This design was run with a modified .lib file in place of the original IHP SG13G2 PDK's. Gate delays, capacitances and power were changed (see the excerpt below), so these are not the results of the original IHP SG13G2. The PDK's .lef, .gds and wire RC files are unchanged.

===== src/rtl/avmm_copy_master.sv =====
// avm copy engine: Avalon-MM master that copies len_words 32-bit words
// from src_addr to dst_addr in FIFO-sized read/write batches.
//
// Ports
//   clk, reset_n        clock, synchronous active-low reset
//   start               one-cycle request, sampled only while idle
//   src_addr, dst_addr  byte addresses (low two bits ignored)
//   len_words           number of words to copy (0 allowed)
//   busy, done          status; done pulses for one cycle at completion
//   avm_*               Avalon-MM master command/response signals
//   checksum            sum of written words (AVMM_COPY_CHECKSUM_EN only)
//
// Optional feature macro: AVMM_COPY_CHECKSUM_EN
module avmm_copy_master #(
    parameter int ADDR_W     = 15,
    parameter int LEN_W      = 13,
    parameter int FIFO_DEPTH = 8
) (
    input  logic              clk,
    input  logic              reset_n,
    input  logic              start,
    input  logic [ADDR_W-1:0] src_addr,
    input  logic [ADDR_W-1:0] dst_addr,
    input  logic [LEN_W-1:0]  len_words,
    output logic              busy,
    output logic              done,
    output logic [ADDR_W-1:0] avm_address,
    output logic              avm_read,
    output logic              avm_write,
    output logic [3:0]        avm_byteenable,
    output logic [31:0]       avm_writedata,
    input  logic [31:0]       avm_readdata,
    input  logic              avm_readdatavalid,
    input  logic              avm_waitrequest
`ifdef AVMM_COPY_CHECKSUM_EN
    ,
    output logic [31:0]       checksum
`endif
);

    localparam int PTR_W = $clog2(FIFO_DEPTH);
    localparam int CNT_W = PTR_W + 1;

    localparam logic [LEN_W-1:0]  DEPTH_L = LEN_W'(FIFO_DEPTH);
    localparam logic [CNT_W-1:0]  DEPTH_C = CNT_W'(FIFO_DEPTH);
    localparam logic [ADDR_W-1:0] WORD_MASK = ~ADDR_W'(3);
    localparam logic [ADDR_W-1:0] WORD_STEP = ADDR_W'(4);

    typedef enum logic [2:0] {
        S_IDLE,
        S_READ,
        S_WAIT_DATA,
        S_WRITE,
        S_DONE
    } state_t;

    state_t state_q, state_d;

    logic [ADDR_W-1:0] src_q, src_d;
    logic [ADDR_W-1:0] dst_q, dst_d;
    logic [LEN_W-1:0]  rem_q, rem_d;
    logic [CNT_W-1:0]  batch_q, batch_d;
    logic [CNT_W-1:0]  issued_q, issued_d;
    logic [CNT_W-1:0]  received_q, received_d;
    logic [CNT_W-1:0]  written_q, written_d;
    logic [PTR_W-1:0]  wr_ptr_q, wr_ptr_d;
    logic [PTR_W-1:0]  rd_ptr_q, rd_ptr_d;

    logic [31:0] fifo_mem_q [FIFO_DEPTH];

    logic rd_acc;
    logic wr_acc;
    logic capture;

    function automatic logic [CNT_W-1:0] batch_of(
        input logic [LEN_W-1:0] rem
    );
        if (rem >= DEPTH_L) begin
            return DEPTH_C;
        end
        return rem[CNT_W-1:0];
    endfunction

    assign rd_acc = avm_read & ~avm_waitrequest;
    assign wr_acc = avm_write & ~avm_waitrequest;

    // Only responses to reads of the current batch are kept; anything
    // arriving with no read outstanding (e.g. after a reset) is dropped.
    assign capture = avm_readdatavalid
                   & (state_q != S_IDLE)
                   & (issued_q != received_q);

    assign avm_byteenable = 4'hF;
    assign avm_writedata  = fifo_mem_q[rd_ptr_q];

    always_comb begin
        state_d    = state_q;
        src_d      = src_q;
        dst_d      = dst_q;
        rem_d      = rem_q;
        batch_d    = batch_q;
        issued_d   = issued_q;
        received_d = received_q;
        written_d  = written_q;
        wr_ptr_d   = wr_ptr_q;
        rd_ptr_d   = rd_ptr_q;
        avm_read    = 1'b0;
        avm_write   = 1'b0;
        avm_address = '0;
        busy        = (state_q != S_IDLE);
        done        = 1'b0;

        if (capture) begin
            received_d = received_q + CNT_W'(1);
            wr_ptr_d   = wr_ptr_q + PTR_W'(1);
        end

        unique case (state_q)
            S_IDLE: begin
                if (start) begin
                    src_d      = src_addr & WORD_MASK;
                    dst_d      = dst_addr & WORD_MASK;
                    rem_d      = len_words;
                    batch_d    = batch_of(len_words);
                    issued_d   = '0;
                    received_d = '0;
                    written_d  = '0;
                    if (len_words == '0) begin
                        state_d = S_DONE;
                    end else begin
                        state_d = S_READ;
                    end
                end
            end
            S_READ: begin
                avm_read    = 1'b1;
                avm_address = src_q;
                if (rd_acc) begin
                    src_d    = src_q + WORD_STEP;
                    issued_d = issued_q + CNT_W'(1);
                    if (issued_d == batch_q) begin
                        state_d = S_WAIT_DATA;
                    end
                end
            end
            S_WAIT_DATA: begin
                if (received_q == batch_q) begin
                    state_d = S_WRITE;
                end
            end
            S_WRITE: begin
                avm_write   = 1'b1;
                avm_address = dst_q;
                if (wr_acc) begin
                    dst_d     = dst_q + WORD_STEP;
                    rd_ptr_d  = rd_ptr_q + PTR_W'(1);
                    written_d = written_q + CNT_W'(1);
                    if (written_d == batch_q) begin
                        rem_d      = rem_q - LEN_W'(batch_q);
                        batch_d    = batch_of(rem_d);
                        issued_d   = '0;
                        received_d = '0;
                        written_d  = '0;
                        if (rem_d == '0) begin
                            state_d = S_DONE;
                        end else begin
                            state_d = S_READ;
                        end
                    end
                end
            end
            S_DONE: begin
                done    = 1'b1;
                state_d = S_IDLE;
            end
            default: begin
                state_d = S_IDLE;
            end
        endcase
    end

    always_ff @(posedge clk) begin
        if (!reset_n) begin
            state_q    <= S_IDLE;
            src_q      <= '0;
            dst_q      <= '0;
            rem_q      <= '0;
            batch_q    <= '0;
            issued_q   <= '0;
            received_q <= '0;
            written_q  <= '0;
            wr_ptr_q   <= '0;
            rd_ptr_q   <= '0;
        end else begin
            state_q    <= state_d;
            src_q      <= src_d;
            dst_q      <= dst_d;
            rem_q      <= rem_d;
            batch_q    <= batch_d;
            issued_q   <= issued_d;
            received_q <= received_d;
            written_q  <= written_d;
            wr_ptr_q   <= wr_ptr_d;
            rd_ptr_q   <= rd_ptr_d;
        end
    end

    // Storage needs no reset: pointers define what is valid.
    always_ff @(posedge clk) begin
        if (capture) begin
            fifo_mem_q[wr_ptr_q] <= avm_readdata;
        end
    end

`ifdef AVMM_COPY_CHECKSUM_EN
    logic [31:0] ck_q, ck_d;

    always_comb begin
        ck_d = ck_q;
        if ((state_q == S_IDLE) && start) begin
            ck_d = '0;
        end else if (wr_acc) begin
            ck_d = ck_q + avm_writedata;
        end
    end

    always_ff @(posedge clk) begin
        if (!reset_n) begin
            ck_q <= '0;
        end else begin
            ck_q <= ck_d;
        end
    end

    assign checksum = ck_q;
`endif

endmodule


===== config.mk =====
export PLATFORM = ihp-sg13g2
export DESIGN_NAME = avmm_copy_master
export DESIGN_NICKNAME = d
export VERILOG_FILES = /design/src/rtl/avmm_copy_master.sv
export SDC_FILE = /design/constraint.sdc
export NUM_CORES = 1
export LEC_CHECK = 0
export BUFFER_PORTS_ARGS = -buffer_cell sg13g2_buf_4
export CAP_MARGIN = 20
export CORE_UTILIZATION = 54
export CTS_BUF_LIST = sg13g2_buf_8 sg13g2_buf_16
export CTS_CLUSTER_DIAMETER = 80
export DETAILED_ROUTE_END_ITERATION = 8
export HOLD_SLACK_MARGIN = 0.05
export LIB_FILES = /design/modified/sg13g2_stdcell_typ_1p20V_25C.lib
export PLACE_DENSITY = 0.78
export SLEW_MARGIN = 20
export SYNTH_ARGS = -nofsm -noshare
export SYNTH_HDL_FRONTEND = slang
export SYNTH_SLANG_ARGS = --single-unit

===== constraint.sdc =====
create_clock -name clk -period 1.3 [get_ports clk]
set_clock_uncertainty 0.2 [all_clocks]
set_input_delay 0.065 -clock clk [delete_from_list [all_inputs] [get_ports clk]]
set_output_delay 0.065 -clock clk [all_outputs]
set_load 0.05 [all_outputs]

===== ihp-sg13g2_excerpts/config.mk =====
# Some lines of ihp-sg13g2/config.mk
# The design's config.mk overrides what is set with ?=.
export DONT_USE_CELLS += \
sg13g2_lgcp_1 \
sg13g2_sighold \
sg13g2_slgcp_1 \
sg13g2_dfrbp_2
export IO_PLACER_V ?= Metal2
export IO_PLACER_H ?= Metal3
export MIN_ROUTING_LAYER    ?= Metal2
export MAX_ROUTING_LAYER    ?= Metal5

===== ihp-sg13g2_excerpts/tech.lef =====
# Some lines of ihp-sg13g2/lef/sg13g2_tech.lef
LAYER Metal1
  TYPE ROUTING ;
  DIRECTION HORIZONTAL ;
  PITCH 0.42 ;
  WIDTH 0.16 ;
END Metal1
LAYER Metal2
  TYPE ROUTING ;
  DIRECTION VERTICAL ;
  PITCH 0.48 ;
  WIDTH 0.20 ;
END Metal2
LAYER Metal3
  TYPE ROUTING ;
  DIRECTION HORIZONTAL ;
  PITCH 0.42 ;
  WIDTH 0.20 ;
END Metal3
LAYER Metal4
  TYPE ROUTING ;
  DIRECTION VERTICAL ;
  PITCH 0.48 ;
  WIDTH 0.20 ;
END Metal4
LAYER Metal5
  TYPE ROUTING ;
  DIRECTION HORIZONTAL ;
  PITCH 0.42 ;
  WIDTH 0.20 ;
END Metal5
# Some lines of ihp-sg13g2/lef/sg13g2_stdcell.lef
SITE CoreSite
  CLASS CORE ;
  SIZE 0.48 BY 3.78 ;
END CoreSite

===== ihp-sg13g2_excerpts/setRC.tcl =====
# Some lines of ihp-sg13g2/setRC.tcl
# kohm/um and pF/um, for estimates until the routed wires are extracted.
set_layer_rc -layer Metal2 -resistance 2.53519E-03 -capacitance 1.69121E-04
set_layer_rc -layer Metal3 -resistance 1.54329E-03 -capacitance 1.82832E-04
set_layer_rc -layer Metal4 -resistance 6.31424E-04 -capacitance 1.66454E-04
set_layer_rc -layer Metal5 -resistance 6.84051E-04 -capacitance 8.57431E-05
set_wire_rc -signal -resistance 2.07259E-03 -capacitance 1.73072E-04
set_wire_rc -clock -resistance 2.48603E-03 -capacitance 1.44812E-04

===== ihp-sg13g2_excerpts/modified/cells.lib =====
/* modified .lib: these are not the original PDK's values */
/* An excerpt, not the whole library; the values are the modified ones that the flow read. Cells:
   for some kinds of gate, the type with the most instances after synthesis of run 1. It also covers
   part of the worst setup path after synthesis of run 1. Some of that path's arcs have their delay
   table, with only the index points near the path's slews and loads. Of an arc's conditions, only
   those that set its delay on the path are kept. The other tables are samples, cut to their first
   index points. Everything else is left out. */
/* /design/modified/sg13g2_stdcell_typ_1p20V_25C.lib (modified) */
library (sg13g2_stdcell_typ_1p20V_25C) {
  delay_model : table_lookup;
  capacitive_load_unit (1,pf);
  leakage_power_unit : "1pW";
  time_unit : "1ns";
  voltage_unit : "1V";
  nom_voltage : 1.2;
  power_lut_template (POWER_7x7ds1) {
    variable_1 : input_transition_time;
    variable_2 : total_output_net_capacitance;
  }
  lu_table_template (TIMING_DELAY_7x7ds1) {
    variable_1 : input_net_transition;
    variable_2 : total_output_net_capacitance;
  }
  power_lut_template (passive_POWER_7x1ds1) {
    variable_1 : input_transition_time;
  }
  cell (sg13g2_a21oi_1) {
    area : 9.072;
    cell_leakage_power : 103.029;
    pin (Y) {
      direction : "output";
      function : "!((A1*A2)+B1)";
      max_capacitance : 0.3;
      timing () {
        related_pin : "A1";
        timing_sense : negative_unate;
        timing_type : combinational;
        cell_rise (TIMING_DELAY_7x7ds1) {
          index_1 ("0.0186, 0.0966, 0.174");
          index_2 ("0.001, 0.0234");
          values ( \
            "0.027677, 0.105435", \
            "0.0428622, 0.124586", \
            "0.0511746, 0.140687" \
          );
        }
      }
    }
    pin (A1) {
      direction : "input";
      capacitance : 0.00298378;
      rise_capacitance : 0.00295606;
      fall_capacitance : 0.0030115;
    }
    pin (A2) {
      direction : "input";
      capacitance : 0.003019;
      rise_capacitance : 0.00306486;
      fall_capacitance : 0.00297313;
    }
    pin (B1) {
      direction : "input";
      capacitance : 0.00284951;
      rise_capacitance : 0.00291931;
      fall_capacitance : 0.00277971;
    }
  }
  cell (sg13g2_and2_1) {
    area : 9.072;
    cell_leakage_power : 132.106;
    pin (X) {
      direction : "output";
      function : "(A*B)";
      max_capacitance : 0.3;
      timing () {
        related_pin : "B";
        timing_sense : positive_unate;
        timing_type : combinational;
        cell_fall (TIMING_DELAY_7x7ds1) {
          index_1 ("0.0186, 0.0966, 0.174");
          index_2 ("0.001, 0.0234");
          values ( \
            "0.0614448, 0.117965", \
            "0.0973659, 0.155017", \
            "0.120862, 0.179861" \
          );
        }
      }
    }
    pin (A) {
      direction : "input";
      capacitance : 0.00345788;
      rise_capacitance : 0.00346034;
      fall_capacitance : 0.00345541;
    }
    pin (B) {
      direction : "input";
      capacitance : 0.00344912;
      rise_capacitance : 0.00352172;
      fall_capacitance : 0.00337653;
    }
  }
  cell (sg13g2_buf_1) {
    area : 7.2576;
    cell_leakage_power : 94.8726;
    pin (X) {
      direction : "output";
      function : "A";
      max_capacitance : 0.3;
      internal_power () {
        related_pin : "A";
        rise_power (POWER_7x7ds1) {
          index_1 ("0.0186, 0.0966, 0.174");
          index_2 ("0.001, 0.0234, 0.039");
          values ( \
            "0.0054287, 0.0058182, 0.0058082", \
            "0.0051709, 0.00549015, 0.00556311", \
            "0.00520699, 0.00544119, 0.00544938" \
          );
        }
      }
    }
    pin (A) {
      direction : "input";
      capacitance : 0.0026029;
      rise_capacitance : 0.00263664;
      fall_capacitance : 0.00256916;
    }
  }
  cell (sg13g2_buf_2) {
    area : 9.072;
    pin (X) {
      direction : "output";
      function : "A";
      max_capacitance : 0.6;
      timing () {
        related_pin : "A";
        timing_sense : positive_unate;
        timing_type : combinational;
        cell_fall (TIMING_DELAY_7x7ds1) {
          index_1 ("0.0186, 0.0966, 0.174");
          index_2 ("0.001, 0.0468, 0.078");
          values ( \
            "0.0372391, 0.0747665, 0.0962007", \
            "0.0593705, 0.0976909, 0.119177", \
            "0.073921, 0.113403, 0.134983" \
          );
        }
      }
    }
    pin (A) {
      direction : "input";
      capacitance : 0.00301215;
      rise_capacitance : 0.00306245;
      fall_capacitance : 0.00296185;
    }
  }
  cell (sg13g2_dfrbpq_1) {
    area : 48.9888;
    cell_leakage_power : 433.939;
    pin (Q) {
      direction : "output";
      function : "IQ";
      max_capacitance : 0.3;
      timing () {
        related_pin : "CLK";
        timing_sense : non_unate;
        timing_type : rising_edge;
        cell_fall (TIMING_DELAY_7x7ds1) {
          index_1 ("0.0186, 0.0966, 0.174");
          index_2 ("0.001, 0.0234, 0.039");
          values ( \
            "0.0910282, 0.12338, 0.143801", \
            "0.113217, 0.145643, 0.166146", \
            "0.128134, 0.160543, 0.181023" \
          );
        }
      }
    }
    pin (CLK) {
      direction : "input";
      capacitance : 0.00315744;
      rise_capacitance : 0.00338506;
      fall_capacitance : 0.00289187;
      internal_power () {
        rise_power (passive_POWER_7x1ds1) {
          index_1 ("0.0186, 0.0966, 0.174");
          values ( \
            "0.00961072, 0.00927463, 0.0092976" \
          );
        }
      }
    }
    pin (D) {
      direction : "input";
      capacitance : 0.00161837;
      rise_capacitance : 0.00160686;
      fall_capacitance : 0.00162988;
    }
    pin (RESET_B) {
      direction : "input";
      capacitance : 0.00579879;
      rise_capacitance : 0.00581011;
      fall_capacitance : 0.00578935;
    }
    ff (IQ,IQN) {
      clear : "RESET_B'";
      clocked_on : "CLK";
      next_state : "D";
    }
  }
  cell (sg13g2_inv_1) {
    area : 5.4432;
    cell_leakage_power : 96.3949;
    pin (Y) {
      direction : "output";
      function : "!(A)";
      max_capacitance : 0.3;
      timing () {
        related_pin : "A";
        timing_sense : negative_unate;
        timing_type : combinational;
        cell_rise (TIMING_DELAY_7x7ds1) {
          index_1 ("0.0186, 0.0966, 0.174");
          index_2 ("0.001, 0.0234, 0.039");
          values ( \
            "0.0168631, 0.0696155, 0.105072", \
            "0.0326634, 0.104451, 0.14132", \
            "0.0405566, 0.132045, 0.173214" \
          );
        }
      }
    }
    pin (A) {
      direction : "input";
      capacitance : 0.00355564;
      rise_capacitance : 0.00361981;
      fall_capacitance : 0.00349148;
    }
  }
  cell (sg13g2_mux2_1) {
    area : 18.144;
    cell_leakage_power : 199.535;
    pin (X) {
      direction : "output";
      function : "(!S*A0)+(S*A1)";
      max_capacitance : 0.3;
      timing () {
        related_pin : "S";
        timing_sense : negative_unate;
        timing_type : combinational;
        when : "(A0 * !A1)";
        cell_fall (TIMING_DELAY_7x7ds1) {
          index_1 ("0.0186, 0.0966");
          index_2 ("0.001, 0.0234");
          values ( \
            "0.0942528, 0.139185", \
            "0.116955, 0.161838" \
          );
        }
      }
      internal_power () {
        related_pin : "S";
        rise_power (POWER_7x7ds1) {
          index_1 ("0.0186, 0.0966, 0.174");
          index_2 ("0.001, 0.0234");
          values ( \
            "0.00508299, 0.00529613", \
            "0.00503184, 0.00523417", \
            "0.00501437, 0.00517705" \
          );
        }
      }
    }
    pin (A0) {
      direction : "input";
      capacitance : 0.00392058;
      rise_capacitance : 0.00398044;
      fall_capacitance : 0.00386069;
    }
    pin (A1) {
      direction : "input";
      capacitance : 0.0040673;
      rise_capacitance : 0.00412693;
      fall_capacitance : 0.00400767;
    }
    pin (S) {
      direction : "input";
      capacitance : 0.00712094;
      rise_capacitance : 0.00718619;
      fall_capacitance : 0.00705568;
    }
  }
  cell (sg13g2_nand2_1) {
    area : 7.2576;
    cell_leakage_power : 75.5584;
    pin (Y) {
      direction : "output";
      function : "!(A*B)";
      max_capacitance : 0.3;
    }
    pin (A) {
      direction : "input";
      capacitance : 0.00305909;
      rise_capacitance : 0.0031033;
      fall_capacitance : 0.00301487;
    }
    pin (B) {
      direction : "input";
      capacitance : 0.00315681;
      rise_capacitance : 0.00328179;
      fall_capacitance : 0.00303181;
    }
  }
  cell (sg13g2_nand3_1) {
    area : 9.072;
    pin (Y) {
      direction : "output";
      function : "!(A*B*C)";
      max_capacitance : 0.3;
      timing () {
        related_pin : "C";
        timing_sense : negative_unate;
        timing_type : combinational;
        cell_rise (TIMING_DELAY_7x7ds1) {
          index_1 ("0.0186, 0.0966");
          index_2 ("0.001, 0.0234");
          values ( \
            "0.0251093, 0.0767153", \
            "0.0494029, 0.111674" \
          );
        }
      }
    }
    pin (A) {
      direction : "input";
      capacitance : 0.00305256;
      rise_capacitance : 0.00309068;
      fall_capacitance : 0.00301443;
    }
    pin (B) {
      direction : "input";
      capacitance : 0.00319006;
      rise_capacitance : 0.0033018;
      fall_capacitance : 0.00307831;
    }
    pin (C) {
      direction : "input";
      capacitance : 0.00315792;
      rise_capacitance : 0.00328627;
      fall_capacitance : 0.00302958;
    }
  }
  cell (sg13g2_nor2_1) {
    area : 7.2576;
    cell_leakage_power : 78.7773;
    pin (Y) {
      direction : "output";
      function : "!(A+B)";
      max_capacitance : 0.3;
      timing () {
        related_pin : "A";
        timing_sense : negative_unate;
        timing_type : combinational;
        cell_rise (TIMING_DELAY_7x7ds1) {
          index_1 ("0.0186, 0.0966, 0.174");
          index_2 ("0.001, 0.0234, 0.039");
          values ( \
            "0.029783, 0.122771, 0.186514", \
            "0.0465835, 0.144868, 0.208826", \
            "0.0557123, 0.164149, 0.228922" \
          );
        }
      }
    }
    pin (A) {
      direction : "input";
      capacitance : 0.00334475;
      rise_capacitance : 0.0033134;
      fall_capacitance : 0.0033761;
    }
    pin (B) {
      direction : "input";
      capacitance : 0.00321097;
      rise_capacitance : 0.00329205;
      fall_capacitance : 0.00312987;
    }
  }
  cell (sg13g2_o21ai_1) {
    area : 9.072;
    cell_leakage_power : 102.578;
    pin (Y) {
      direction : "output";
      function : "!((A1+A2)*B1)";
      max_capacitance : 0.3;
      timing () {
        related_pin : "A1";
        timing_sense : negative_unate;
        timing_type : combinational;
        cell_rise (TIMING_DELAY_7x7ds1) {
          index_1 ("0.0186, 0.0966");
          index_2 ("0.001, 0.0234, 0.039");
          values ( \
            "0.0588205, 0.196792, 0.291266", \
            "0.0839065, 0.225308, 0.320031" \
          );
        }
      }
    }
    pin (A1) {
      direction : "input";
      capacitance : 0.00387728;
      rise_capacitance : 0.00398381;
      fall_capacitance : 0.00377076;
    }
    pin (A2) {
      direction : "input";
      capacitance : 0.00384169;
      rise_capacitance : 0.00405667;
      fall_capacitance : 0.00362671;
    }
    pin (B1) {
      direction : "input";
      capacitance : 0.00369107;
      rise_capacitance : 0.00379456;
      fall_capacitance : 0.00358759;
    }
  }
  cell (sg13g2_or2_1) {
    area : 9.072;
    cell_leakage_power : 174.64;
    pin (X) {
      direction : "output";
      function : "(A+B)";
      max_capacitance : 0.3;
      timing () {
        related_pin : "A";
        timing_sense : positive_unate;
        timing_type : combinational;
        cell_rise (TIMING_DELAY_7x7ds1) {
          index_1 ("0.0186, 0.0966, 0.174");
          index_2 ("0.001, 0.0234, 0.039");
          values ( \
            "0.0400204, 0.0868621, 0.1177", \
            "0.0664066, 0.11362, 0.144495", \
            "0.0834229, 0.131253, 0.162099" \
          );
        }
      }
    }
    pin (A) {
      direction : "input";
      capacitance : 0.00274031;
      rise_capacitance : 0.00272982;
      fall_capacitance : 0.00275079;
    }
    pin (B) {
      direction : "input";
      capacitance : 0.0025498;
      rise_capacitance : 0.00260735;
      fall_capacitance : 0.00249225;
    }
  }
  cell (sg13g2_tiehi) {
    area : 7.2576;
    cell_leakage_power : 69.6793;
    pin (L_HI) {
      direction : "output";
      function : "1";
    }
  }
  cell (sg13g2_xnor2_1) {
    area : 14.5152;
    cell_leakage_power : 311.627;
    pin (Y) {
      direction : "output";
      function : "!(A^B)";
      max_capacitance : 0.3;
      timing () {
        related_pin : "A";
        timing_sense : non_unate;
        timing_type : combinational;
        cell_rise (TIMING_DELAY_7x7ds1) {
          index_1 ("0.0186, 0.0966, 0.174");
          index_2 ("0.001, 0.0234, 0.039");
          values ( \
            "0.0348135, 0.119306, 0.176862", \
            "0.0524402, 0.139893, 0.197683", \
            "0.0633902, 0.157675, 0.215964" \
          );
        }
      }
    }
    pin (A) {
      direction : "input";
      capacitance : 0.00770185;
      rise_capacitance : 0.00774732;
      fall_capacitance : 0.00765638;
    }
    pin (B) {
      direction : "input";
      capacitance : 0.00697098;
      rise_capacitance : 0.00700017;
      fall_capacitance : 0.0069418;
    }
  }
}

Results with the modified .lib:
Use of the excerpt's cells after synthesis of run 1
Instances and area
  dfrbpq_1: count 323, total area 15823.4 sq um
  mux2_1: count 292, total area 5298.0 sq um
  buf_1: count 107, total area 776.6 sq um
  nor2_1: count 71, total area 515.3 sq um
  o21ai_1: count 65, total area 589.7 sq um
  nand2_1: count 48, total area 348.4 sq um
  a21oi_1: count 38, total area 344.7 sq um
  inv_1: count 37, total area 201.4 sq um
  buf_2: count 34, total area 308.4 sq um
  xnor2_1: count 21, total area 304.8 sq um
  nand3_1: count 20, total area 181.4 sq um
  and2_1: count 14, total area 127.0 sq um
  or2_1: count 4, total area 36.3 sq um
  tiehi: count 1, total area 7.3 sq um
  other types (23): count 238, total area 4429.4 sq um
  all cells: count 1313, total area 29292.1 sq um

Cell delays on the worst setup path before layout of run 1
No wires, ideal clock.
Start of the path
  path type: register to register
  clock arrival at the launching flip-flop: 0.0000 ns
Arcs
  dfrbpq_1: arc CLK->Q, transitions rise->fall, input transition 0.0000 ns, load capacitance 0.0030 pF, cell delay 0.0886 ns
  buf_2: arc A->X, transitions fall->fall, input transition 0.0119 ns, load capacitance 0.0315 pF, cell delay 0.0603 ns
  nor2_1: arc A->Y, transitions fall->rise, input transition 0.0364 ns, load capacitance 0.0099 pF, cell delay 0.0711 ns
  nand2_1: arc B->Y, transitions rise->fall, input transition 0.0712 ns, load capacitance 0.0557 pF, cell delay 0.2284 ns
  and3_1: arc B->X, transitions fall->fall, input transition 0.2530 ns, load capacitance 0.0030 pF, cell delay 0.1499 ns
  buf_2: arc A->X, transitions fall->fall, input transition 0.0291 ns, load capacitance 0.0355 pF, cell delay 0.0686 ns
  and2_1: arc B->X, transitions fall->fall, input transition 0.0401 ns, load capacitance 0.0121 pF, cell delay 0.0995 ns
  nand3_1: arc C->Y, transitions fall->rise, input transition 0.0479 ns, load capacitance 0.0031 pF, cell delay 0.0394 ns
  buf_2: arc A->X, transitions rise->rise, input transition 0.0304 ns, load capacitance 0.0236 pF, cell delay 0.0588 ns
  buf_2: arc A->X, transitions rise->rise, input transition 0.0361 ns, load capacitance 0.0719 pF, cell delay 0.1037 ns
  mux2_1: arc S->X, transitions rise->fall, input transition 0.0944 ns, load capacitance 0.0016 pF, cell delay 0.1176 ns
At the end point
  data arrival time: 1.0858 ns
  data required time: 1.0301 ns
  path slack: -0.0556 ns

Results with the modified .lib:
==> metrics.json, run 1 <==
{
  "hold_class": "reg2reg",
  "worstPathMaxFanout": 5,
  "ctsRootBufferMaster": "sg13g2_buf_8",
  "maxCapViolCount": 0,
  "final_layout_size_suffix_gt1_share_pct": 12.3,
  "gr-total-overflow": 0,
  "ys_dominant_reg_cell": "sg13g2_dfrbpq_1",
  "power.share.switching_pct": 21.9,
  "ctsHtreeMaxLevel": 3,
  "slowest_stage": "sg13g2_and3_2",
  "combinationalPowerShare_pct": 12.7,
  "timing.critical_path.buf_inv": 3,
  "clock_latency_ns": 0.19,
  "power.density_nw_per_um2": 571,
  "max-clock-path-buffers": 3,
  "globalplace.congestion": 0.539,
  "areaGrowthSynthToFinish_pct": 47.6,
  "critical-path-top-delay-family": "simple AND/OR/NAND/NOR gates",
  "wl_um": 73900,
  "postSynthCellCount": 1313,
  "ir_drop_mv": 43.9,
  "chipHeight_um": 268,
  "postRouteAntennaNets": 0,
  "floorplan.initialDensity_pct": 54.7,
  "flop_and_latch_count_out_of_synthesis": 323,
  "cts_tree": "done",
  "numCtsBuffers": 50,
  "timing.final.setup_violations": 0,
  "drt-initial-drc-count": 907,
  "wl_per_cell_um": 32.9,
  "fin_setup_tns_ns": 0,
  "finalWorstSetupSlack_ns": 0.0185,
  "detail_route.drc_violations": 0,
  "timing_max_transition_violations_final": 0,
  "leakage_nw": 1130,
  "sum_of_net_half_perimeters_after_detailed_placement_um": 37900,
  "rows": 61,
  "die_area_um2": 71800,
  "final_util_pct": 80.7,
  "p_int_mw": 19.3,
  "mapped_cell_area_um2": 29300,
  "vias_in_the_first_global_route": 13876,
  "globalRouteTotalUtil_pct": 12.3,
  "cp_cell_sequence": "xnor2_1 -> nand4_1 -> and3_2 -> and2_2 -> nand3_1 -> buf_2 -> buf_4 -> buf_1 -> mux2_1",
  "grt_antenna_before_repair": 0,
  "cts.sink_count": 323,
  "grt_setup_unrepaired": "true",
  "max_freq_ghz": 0.780,
  "mostFrequentLayoutCell": "sg13g2_dlygate4sd3_1",
  "vias_per_cell": 6.20,
  "portion_of_total_power_attributed_to_the_clock_network_pct": 36.7,
  "critPathMaxStageDelay_ns": 0.17,
  "startpoint_kind_of_the_worst_setup_timing_path": "register",
  "pin_count_of_the_biggest_net_entering_global_routing": 9,
  "period_minus_slack_ns": 1.28,
  "synthesis_warning_total": 1,
  "cp.required_ns": 1.22,
  "dpl_worst_slack_ns": 0.0458,
  "worst_slew_pin_slew_ns": 0.280,
  "timing.final.crit_share_pct": 98.6,
  "die_x_um": 268,
  "hold_viol": 0,
  "postSynthAreaPerCell_um2": 22.3,
  "seq_area_frac_synth_pct": 54.0,
  "classification_of_the_worst_setup_path": "reg2reg",
  "status": "completed",
  "detailed_place.area_um2": 33800,
  "tap-cell-count": 0,
  "placement.io_buffers": 124,
  "final_area_um2": 43200,
  "power.share.sequential_pct": 50.6,
  "post_synth_num_cell_types": 37,
  "critPathArrivalTime_ns": 1.20,
  "vias": 13938,
  "dr.pass1.iters": 5,
  "io_pins": 135,
  "cts.clk_slew.worst_paths_ns": 0.02,
  "floorplan.core_area_um2": 53600,
  "power.switching_mw": 5.41,
  "relSlewSlack_pct": 88.8,
  "global_route_wire_length_before_repair_um": 104000,
  "antenna_cells_inserted": 0,
  "finalNetCount": 2320,
  "fanout_violations": 0,
  "critPathCaptureType": "register",
  "most_used_cells_in_the_layout_excluding_fill_and_tap_cells": "sg13g2_dlygate4sd3_1, sg13g2_tiehi, sg13g2_dfrbpq_1, sg13g2_mux2_1, sg13g2_buf_4"
}
registers in the layout, indices dropped and copies added (netlist names), named ones only:
register / flops
batch_q: 4
dst_q: 13
fifo_mem_q: 256
issued_q: 4
rd_ptr_q: 3
received_q: 4
rem_q: 13
src_q: 13
state_q: 3
wr_ptr_q: 3
written_q: 4
synthesized netlist by cell type, types with 16 or more instances:
cell             count  area, µm²
sg13g2_dfrbpq_1    323      15800
sg13g2_mux4_1       64       2440
sg13g2_inv_1        37        201
sg13g2_nand2_1      48        348
sg13g2_a22oi_1      37        401
sg13g2_nor2_1       71        515
sg13g2_a21oi_1      38        345
sg13g2_o21ai_1      65        590
sg13g2_a21o_1       16        203
sg13g2_mux2_1      292       5300
sg13g2_buf_1       107        777
sg13g2_buf_2        34        308
sg13g2_xnor2_1      21        305
sg13g2_nand3_1      20        181
sg13g2_nor3_1       29        263
logic make-up after synthesis:
kind of cell	share of synthesized area [%]
AND/OR/NAND/NOR	7.64
other	0.0496
XOR/XNOR	1.54
flip-flops	54.0
AO/OA/AOI/OAI	5.65
buffers and inverters	4.62
multiplexers	26.5
area by class of cell:
| class | instances | area [µm²] |
|---|---|---|
| Sequential cell | 323 | 15800 |
| Multi-Input combinational cell | 806 | 12200 |
| Fill cell | 1631 | 10300 |
| Timing Repair Buffer | 693 | 10300 |
| Clock buffer | 57 | 2390 |
| Tie cell | 329 | 2390 |
| Inverter | 37 | 203 |
| Clock inverter | 2 | 16.3 |
power by group through the flow:
stage / Clock, mW / Combinational [mW] / Sequential (mW)
global route: 9.41 / 3.33 / 12.5
CTS: 8.91 / 2.88 / 12.5
finish: 9.05 / 3.14 / 12.5
floorplan: 0 / 1.49 / 12.5
global placement: 0 / 2.18 / 12.5
detailed placement: 0 / 2.21 / 12.5
metal layers:
| metal | part of all wire (%) | vias to the layer above | track usage [%] | wire length (µm) |
|---|---|---|---|---|
| Metal1 | - | 6557 | - | - |
| Metal2 | 56 | 6766 | 33.4 | 41600 |
| Metal3 | 38 | 615 | 16.7 | 27700 |
| Metal4 | 6.2 | 0 | 0.852 | 4560 |
| Metal5 | 0 | - | 0 | 0 |
worst reg2reg max path, stage delays in order (launching register included):
cell and delay [ns]:
sg13g2_dfrbpq_1 0.15, sg13g2_xnor2_1 0.07, sg13g2_nand4_1 0.10, sg13g2_and3_2 0.17
sg13g2_and2_2 0.13, sg13g2_nand3_1 0.04, sg13g2_buf_2 0.06, sg13g2_buf_4 0.08
sg13g2_buf_1 0.09, sg13g2_mux2_1 0.14
what timing repair did:
item / in CTS / in global routing
setup endpoints to repair: 0 / 182
setup buffers: 0 / 10
resized for setup: 0 / 18
hold endpoints to repair: 322 / 59
hold buffers: 364 / 55
worst paths after layout:
kind	startpoint	to	slack, ns	cells after the start
min	dst_q[10]	dst_q[10]	0.04	2
max reg2reg	received_q[2]	fifo_mem_q[5][22]	0.02	9
max	received_q[2]	fifo_mem_q[5][22]	0.02	9
min reg2reg	dst_q[10]	dst_q[10]	0.04	2
metrics by stage:
stage,power [mW],hold slack [ns],cells
2_1_floorplan,13.9,-0.0658,1640
3_3_place_gp,14.7,-0.0194,1759
3_5_place_dp,14.8,-0.0169,1759
4_1_cts,24.2,-0.120,2182
5_1_grt,25.3,0.0514,2247
6_report,24.7,0.0357,2247
Power figures use the tool's default switching activity.
==> inputs of run 2 (changes only) <==
--- a/config.mk
+++ b/config.mk
@@ -6,7 +6,6 @@
 export NUM_CORES = 1
 export LEC_CHECK = 0
 export BUFFER_PORTS_ARGS = -buffer_cell sg13g2_buf_4
-export CAP_MARGIN = 20
 export CORE_UTILIZATION = 54
 export CTS_BUF_LIST = sg13g2_buf_8 sg13g2_buf_16
 export CTS_CLUSTER_DIAMETER = 80
==> constraint.sdc (replaced) <==
create_clock -name clk -period 1.3 [get_ports clk]
set_clock_uncertainty 0.2 [all_clocks]
set_input_delay 0.195 -clock clk [delete_from_list [all_inputs] [get_ports clk]]
set_output_delay 0.195 -clock clk [all_outputs]
set_load 0.05 [all_outputs]
Results with the modified .lib:
==> run 2 against run 1 <==
Sequential power hardly changed; sequential cell count stayed put; critical path type unchanged; sequential share of layout area is 0.63 points higher; total power is 1.1% lower; register-to-register slack hardly changed; fmax is 1.1% higher; largest cell class unchanged; combinational power is 6% lower; cell count is 2.0% lower.
==> metrics.json, run 2 (same netlist as run 1, synthesis figures left out) <==
{
  "placement.io_buffers": 124,
  "final_util_pct": 79.4,
  "areaGrowthSynthToFinish_pct": 45.1,
  "largest_register_ff_count": 256,
  "finalNetCount": 2277,
  "mostFrequentLayoutCell": "sg13g2_dlygate4sd3_1",
  "floorplan.initialDensity_pct": 54.7,
  "critPathArrivalTime_ns": 1.19,
  "maxCapViolCount": 0,
  "io_pins": 135,
  "floorplan.core_area_um2": 53600,
  "max_freq_ghz": 0.789,
  "fin_total_pwr_mw": 24.4,
  "pin_count_of_the_biggest_net_entering_global_routing": 9,
  "hold_viol": 0,
  "cts.clk_slew.worst_paths_ns": 0.02,
  "multi_input_area_um2": 12200,
  "ctsRootBufferMaster": "sg13g2_buf_8",
  "reg2regPathDepth": 8,
  "period_minus_slack_ns": 1.27,
  "cp.required_ns": 1.22,
  "gr-total-overflow": 0,
  "hold_class": "reg2reg",
  "critPathCaptureType": "register",
  "final_layout_size_suffix_gt1_share_pct": 12.9,
  "dr.pass1.iters": 5,
  "relSlewSlack_pct": 92.3,
  "fanout_violations": 0,
  "cts_tree": "done",
  "r2r_setup_slack_ns": 0.03,
  "drt-initial-drc-count": 653,
  "chipHeight_um": 268,
  "gr-usage-metal4_pct": 0.300,
  "vias_in_the_first_global_route": 13594,
  "worst_hold_slack_ns": 0.0299,
  "die_area_um2": 71800,
  "timing.final.crit_share_pct": 97.5,
  "global_route_wire_length_before_repair_um": 99400,
  "worstPathMaxFanout": 7,
  "die_x_um": 268,
  "max_flop_register": "fifo_mem_q",
  "place_inst": 1770,
  "max-clock-path-buffers": 3,
  "ir_drop_mv": 13.6,
  "postRouteAntennaNets": 0,
  "numCtsBuffers": 50,
  "detail_route.drc_violations": 0,
  "whs_path_depth": 2,
  "global_route.usage.metal2_pct": 31.1,
  "antenna_cells_inserted": 0,
  "startpoint_kind_of_the_worst_setup_timing_path": "register",
  "grt_busiest_layer": "Metal2",
  "classification_of_the_worst_setup_path": "reg2reg",
  "fillers": 1768,
  "globalplace.congestion": 0.546,
  "grt_antenna_before_repair": 0,
  "vias_per_cell": 5.88,
  "globalRoutemetal3Util_pct": 16.6,
  "timing_max_transition_violations_final": 0,
  "tap-cell-count": 0,
  "power.density_nw_per_um2": 574,
  "ctsHtreeMaxLevel": 3,
  "leakage_nw": 1160,
  "sum_of_net_half_perimeters_after_detailed_placement_um": 38500,
  "vias": 12957,
  "worst_slew_pin_slew_ns": 0.194,
  "status": "completed",
  "clock_latency_ns": 0.19,
  "wl_um": 64700,
  "wl_per_cell_um": 29.4,
  "register_area_um2": 15800,
  "most_used_cells_in_the_layout_excluding_fill_and_tap_cells": "sg13g2_dlygate4sd3_1, sg13g2_tiehi, sg13g2_dfrbpq_1, sg13g2_mux2_1, sg13g2_buf_4",
  "rows": 61,
  "cts.sink_count": 323,
  "grt_setup_unrepaired": "true",
  "timing.final.setup_violations": 0,
  "globalRouteTotalUtil_pct": 11.6,
  "fin_cells": 2203
}
[run 2: changes by cell type in the layout (fill, tap and decap cells not counted), moves of 2 or more]
cell / change
sg13g2_inv_1: -2
sg13g2_nor2_1: +2
sg13g2_nor2_2: -2
sg13g2_buf_8: +3
sg13g2_inv_4: +2
sg13g2_dfrbpq_1: -3
sg13g2_dlygate4sd3_1: -47
sg13g2_buf_4: -8
sg13g2_buf_2: +9
sg13g2_dfrbpq_2: +3
[run 2: layout make-up]
type	count	area share (%)
Sequential cell	323	37.2
Multi-Input combinational cell	806	28.6
Timing Repair Buffer	650	22.4
Clock buffer	57	5.62
Tie cell	329	5.62
Inverter	37	0.499
Clock inverter	1	0.0256
[run 2: path summary, 6_finish.rpt]
kind / start / to
hold / removal: dst_q[6] / dst_q[6]
setup reg to reg: state_q[1] / fifo_mem_q[5][31]
setup / recovery: state_q[1] / fifo_mem_q[5][31]
hold reg to reg: dst_q[6] / dst_q[6]
[run 2: where the power goes]
part           total (mW)  switching [mW]  internal [mW]
sequential           12.5           0.212           12.3
clock                8.99            3.40           5.59
combinational        2.95            1.60           1.34
[run 2: critical path: stages (launching register included)]
cell and delay [ns]:
sg13g2_dfrbpq_1 0.16, sg13g2_nor2_2 0.05, sg13g2_nand2_2 0.05, sg13g2_and3_2 0.18
sg13g2_and2_2 0.14, sg13g2_nand3_1 0.11, sg13g2_buf_1 0.10, sg13g2_buf_1 0.10
sg13g2_mux2_1 0.11
[run 2: through the flow]
step	TNS, ns	setup slack, ns	cell area, µm²
after floorplan	-0.341	-0.0107	31700
after global placement	0	0.0679	33900
after detailed placement	0	0.0273	33900
after CTS	0	0.00166	42300
after global routing	-0.330	-0.0253	42500
final	0	0.0330	42500
[run 2: timing repair]
| item | 4_1_cts | 5_1_grt |
|---|---|---|
| pin swaps | 0 | 9 |
| setup buffers | 0 | 3 |
| endpoints found under the setup margin | 20 | 158 |
| endpoints found under the hold margin | 316 | 6 |
| gates resized for setup | 9 | 28 |
| cloned | 0 | 0 |
| hold buffers | 366 | 6 |
[run 2: layer usage]
| layer | routed length [µm] | share of wire (%) | vias to the layer above |
|---|---|---|---|
| Metal1 | - | - | 6479 |
| Metal2 | 36300 | 56 | 6105 |
| Metal3 | 25800 | 40 | 368 |
| Metal4 | 2590 | 4.0 | 5 |
| Metal5 | 33 | 0.051 | - |
==> inputs of run 3 (changes only) <==
--- a/config.mk
+++ b/config.mk
@@ -7,8 +7,9 @@
 export LEC_CHECK = 0
 export BUFFER_PORTS_ARGS = -buffer_cell sg13g2_buf_4
 export CORE_UTILIZATION = 54
-export CTS_BUF_LIST = sg13g2_buf_8 sg13g2_buf_16
+export CTS_BUF_LIST = sg13g2_buf_16
 export CTS_CLUSTER_DIAMETER = 80
+export CTS_CLUSTER_SIZE = 7
 export DETAILED_ROUTE_END_ITERATION = 8
 export HOLD_SLACK_MARGIN = 0.05
 export LIB_FILES = /design/modified/sg13g2_stdcell_typ_1p20V_25C.lib
Results with the modified .lib:
==> run 3 against run 2 <==
Die area unchanged; sequential share of layout area down 0.10 points; non-clock buffer count down 1; clock power up 6.8%; core utilization up 0.22 points; worst setup slack worse by 0.0046 ns; cell count unchanged; critical path type is now in2reg.
==> metrics.json, run 3 (same netlist as run 1, synthesis figures left out) <==
{
  "status": "completed",
  "die_x_um": 268,
  "floorplan.core_area_um2": 53600,
  "wl_um": 66200,
  "cts_tree": "done",
  "timing.critical_path.buf_inv": 5,
  "placement.io_buffers": 124,
  "tap-cell-count": 0,
  "rows": 61,
  "pin_count_of_the_biggest_net_entering_global_routing": 9,
  "drt-initial-drc-count": 755,
  "critPathArrivalTime_ns": 1.16,
  "chipHeight_um": 268,
  "timing.final.setup_violations": 0,
  "gr-total-overflow": 0,
  "most_used_cells_in_the_layout_excluding_fill_and_tap_cells": "sg13g2_dlygate4sd3_1, sg13g2_tiehi, sg13g2_dfrbpq_1, sg13g2_mux2_1, sg13g2_buf_4",
  "globalplace.congestion": 0.546,
  "finalNetCount": 2282,
  "max_freq_ghz": 0.786,
  "final_layout_size_suffix_gt1_share_pct": 12.8,
  "capture_instance_of_the_worst_register_to_register_path": "dst_q[9]",
  "vias_per_cell": 5.91,
  "sum_of_net_half_perimeters_after_detailed_placement_um": 38500,
  "cts.clk_slew.worst_paths_ns": 0.01,
  "fillers": 1767,
  "global_route_wire_length_before_repair_um": 102000,
  "worstPathMaxFanout": 8,
  "fanout_violations": 0,
  "max-clock-path-buffers": 3,
  "hold_viol": 0,
  "dr.pass1.iters": 4,
  "worst_slew_pin_slew_ns": 0.287,
  "r2r_setup_slack_ns": 0.04,
  "fin_setup_tns_ns": 0,
  "timing_max_transition_violations_final": 0,
  "cts.sink_count": 323,
  "clock_latency_ns": 0.16,
  "ctsHtreeMaxLevel": 3,
  "slowest_stage": "sg13g2_dlygate4sd3_1",
  "cp_cell_sequence": "dlygate4sd3_1 -> buf_4 -> a22oi_1 -> nor2_2 -> buf_2 -> buf_2 -> o21ai_1 -> a22oi_1 -> dlygate4sd3_1 -> nor2_1",
  "vias_in_the_first_global_route": 13799,
  "mostFrequentLayoutCell": "sg13g2_dlygate4sd3_1",
  "postRouteAntennaNets": 0,
  "critPathMaxStageDelay_ns": 0.24,
  "critical-path-top-delay-family": "buffers and inverters",
  "hold_class": "reg2reg",
  "die_area_um2": 71800,
  "min-delay-start": "rem_q[8]",
  "ctsRootBufferMaster": "sg13g2_buf_16",
  "grt_antenna_before_repair": 0,
  "critPathCaptureType": "register",
  "floorplan.initialDensity_pct": 54.7,
  "reg2regPathDepth": 8,
  "period_minus_slack_ns": 1.27,
  "antenna_cells_inserted": 0,
  "ir_drop_mv": 9.51,
  "vias": 13010,
  "classification_of_the_worst_setup_path": "in2reg",
  "cp.required_ns": 1.19,
  "timing.final.crit_share_pct": 97.8,
  "wl_per_cell_um": 30.0,
  "leakage_nw": 1150,
  "largest_register_ff_count": 256,
  "max_flop_register": "fifo_mem_q",
  "globalRouteTotalUtil_pct": 12.0,
  "maxCapViolCount": 0,
  "regToRegStartpoint": "dst_q[5]",
  "io_pins": 135,
  "fin_total_pwr_mw": 25.1,
  "power.density_nw_per_um2": 588,
  "areaGrowthSynthToFinish_pct": 45.5,
  "whs_path_depth": 2,
  "detail_route.drc_violations": 0,
  "numCtsBuffers": 56,
  "relSlewSlack_pct": 88.6,
  "whs_endpoint": "rem_q[8]",
  "startpoint_kind_of_the_worst_setup_timing_path": "input pin"
}
-- run 3: worst register-to-register path: stages, from the launching register on --
cell and delay (ns):
sg13g2_dfrbpq_1 0.14, sg13g2_and4_1 0.19, sg13g2_buf_1 0.08, sg13g2_nand4_1 0.12
sg13g2_nor3_1 0.10, sg13g2_a21o_1 0.05, sg13g2_a22oi_1 0.03, sg13g2_dlygate4sd3_1 0.23
sg13g2_nor2_1 0.04
-- run 3: area by class of cell --
type                       count  area (µm²)  area share (%)
timing repair buffer         649        9460            22.2
multi-input combinational    806       12100            28.5
inverter                      37         209           0.489
clock buffer                  57        2590            6.07
clock inverter                 2        14.5          0.0340
sequential                   323       15800            37.1
tie                          329        2390            5.60
-- run 3: metrics by stage --
stage / hold WS, ns / instances / util (%) / cell area, µm² / setup WS (ns)
floorplan: -0.0387 / 1640 / - / 31700 / -0.0107
global placement: -0.0209 / 1770 / 63.3 / 33900 / 0.0679
detailed placement: -0.0204 / 1770 / 63.3 / 33900 / 0.0273
CTS: 0.0371 / 2196 / 79.3 / 42500 / 0.00278
global route: 0.0530 / 2203 / 79.6 / 42600 / -0.0154
finish: 0.0371 / 2203 / 79.6 / 42600 / 0.0284
-- run 3: worst max path at each step --
stage | startpoint | to | slack, ns | cells after the start
2_1_floorplan | register | avm_writedata[0] | -0.01 | 4
4_1_cts | register | avm_writedata[20] | 0.003 | 5
6_report | start | dst_q[5] | 0.03 | 10
3_5_place_dp | received_q[2] | fifo_mem_q[5][29] | 0.03 | 8
3_3_place_gp | state_q[1] | fifo_mem_q[5][25] | 0.07 | 8
5_1_grt | dst_q[5] | dst_q[14] | -0.02 | 9
-- run 3: what timing repair did --
item                       CTS  global route
resized for setup            5            25
setup buffers                0             7
pin swaps                    0             6
hold endpoints to repair   314             0
setup endpoints to repair   14            74
hold buffers               367             0
-- run 3: routing by layer --
layer   share of wire [%]  vias up  global-route usage [%]  wire length, µm
Metal2                 57     6178                    32.3            37900
Metal4                3.3        6                   0.396             2210
Metal1                  -     6480                       -                -
Metal5              0.020        -                       0               13
Metal3                 39      346                    16.9            26100
-- run 3: power breakdown --
group          internal, mW  total, mW  switching, mW
clock                  6.09       9.60           3.51
combinational          1.34       2.97           1.63
sequential             12.3       12.5          0.222
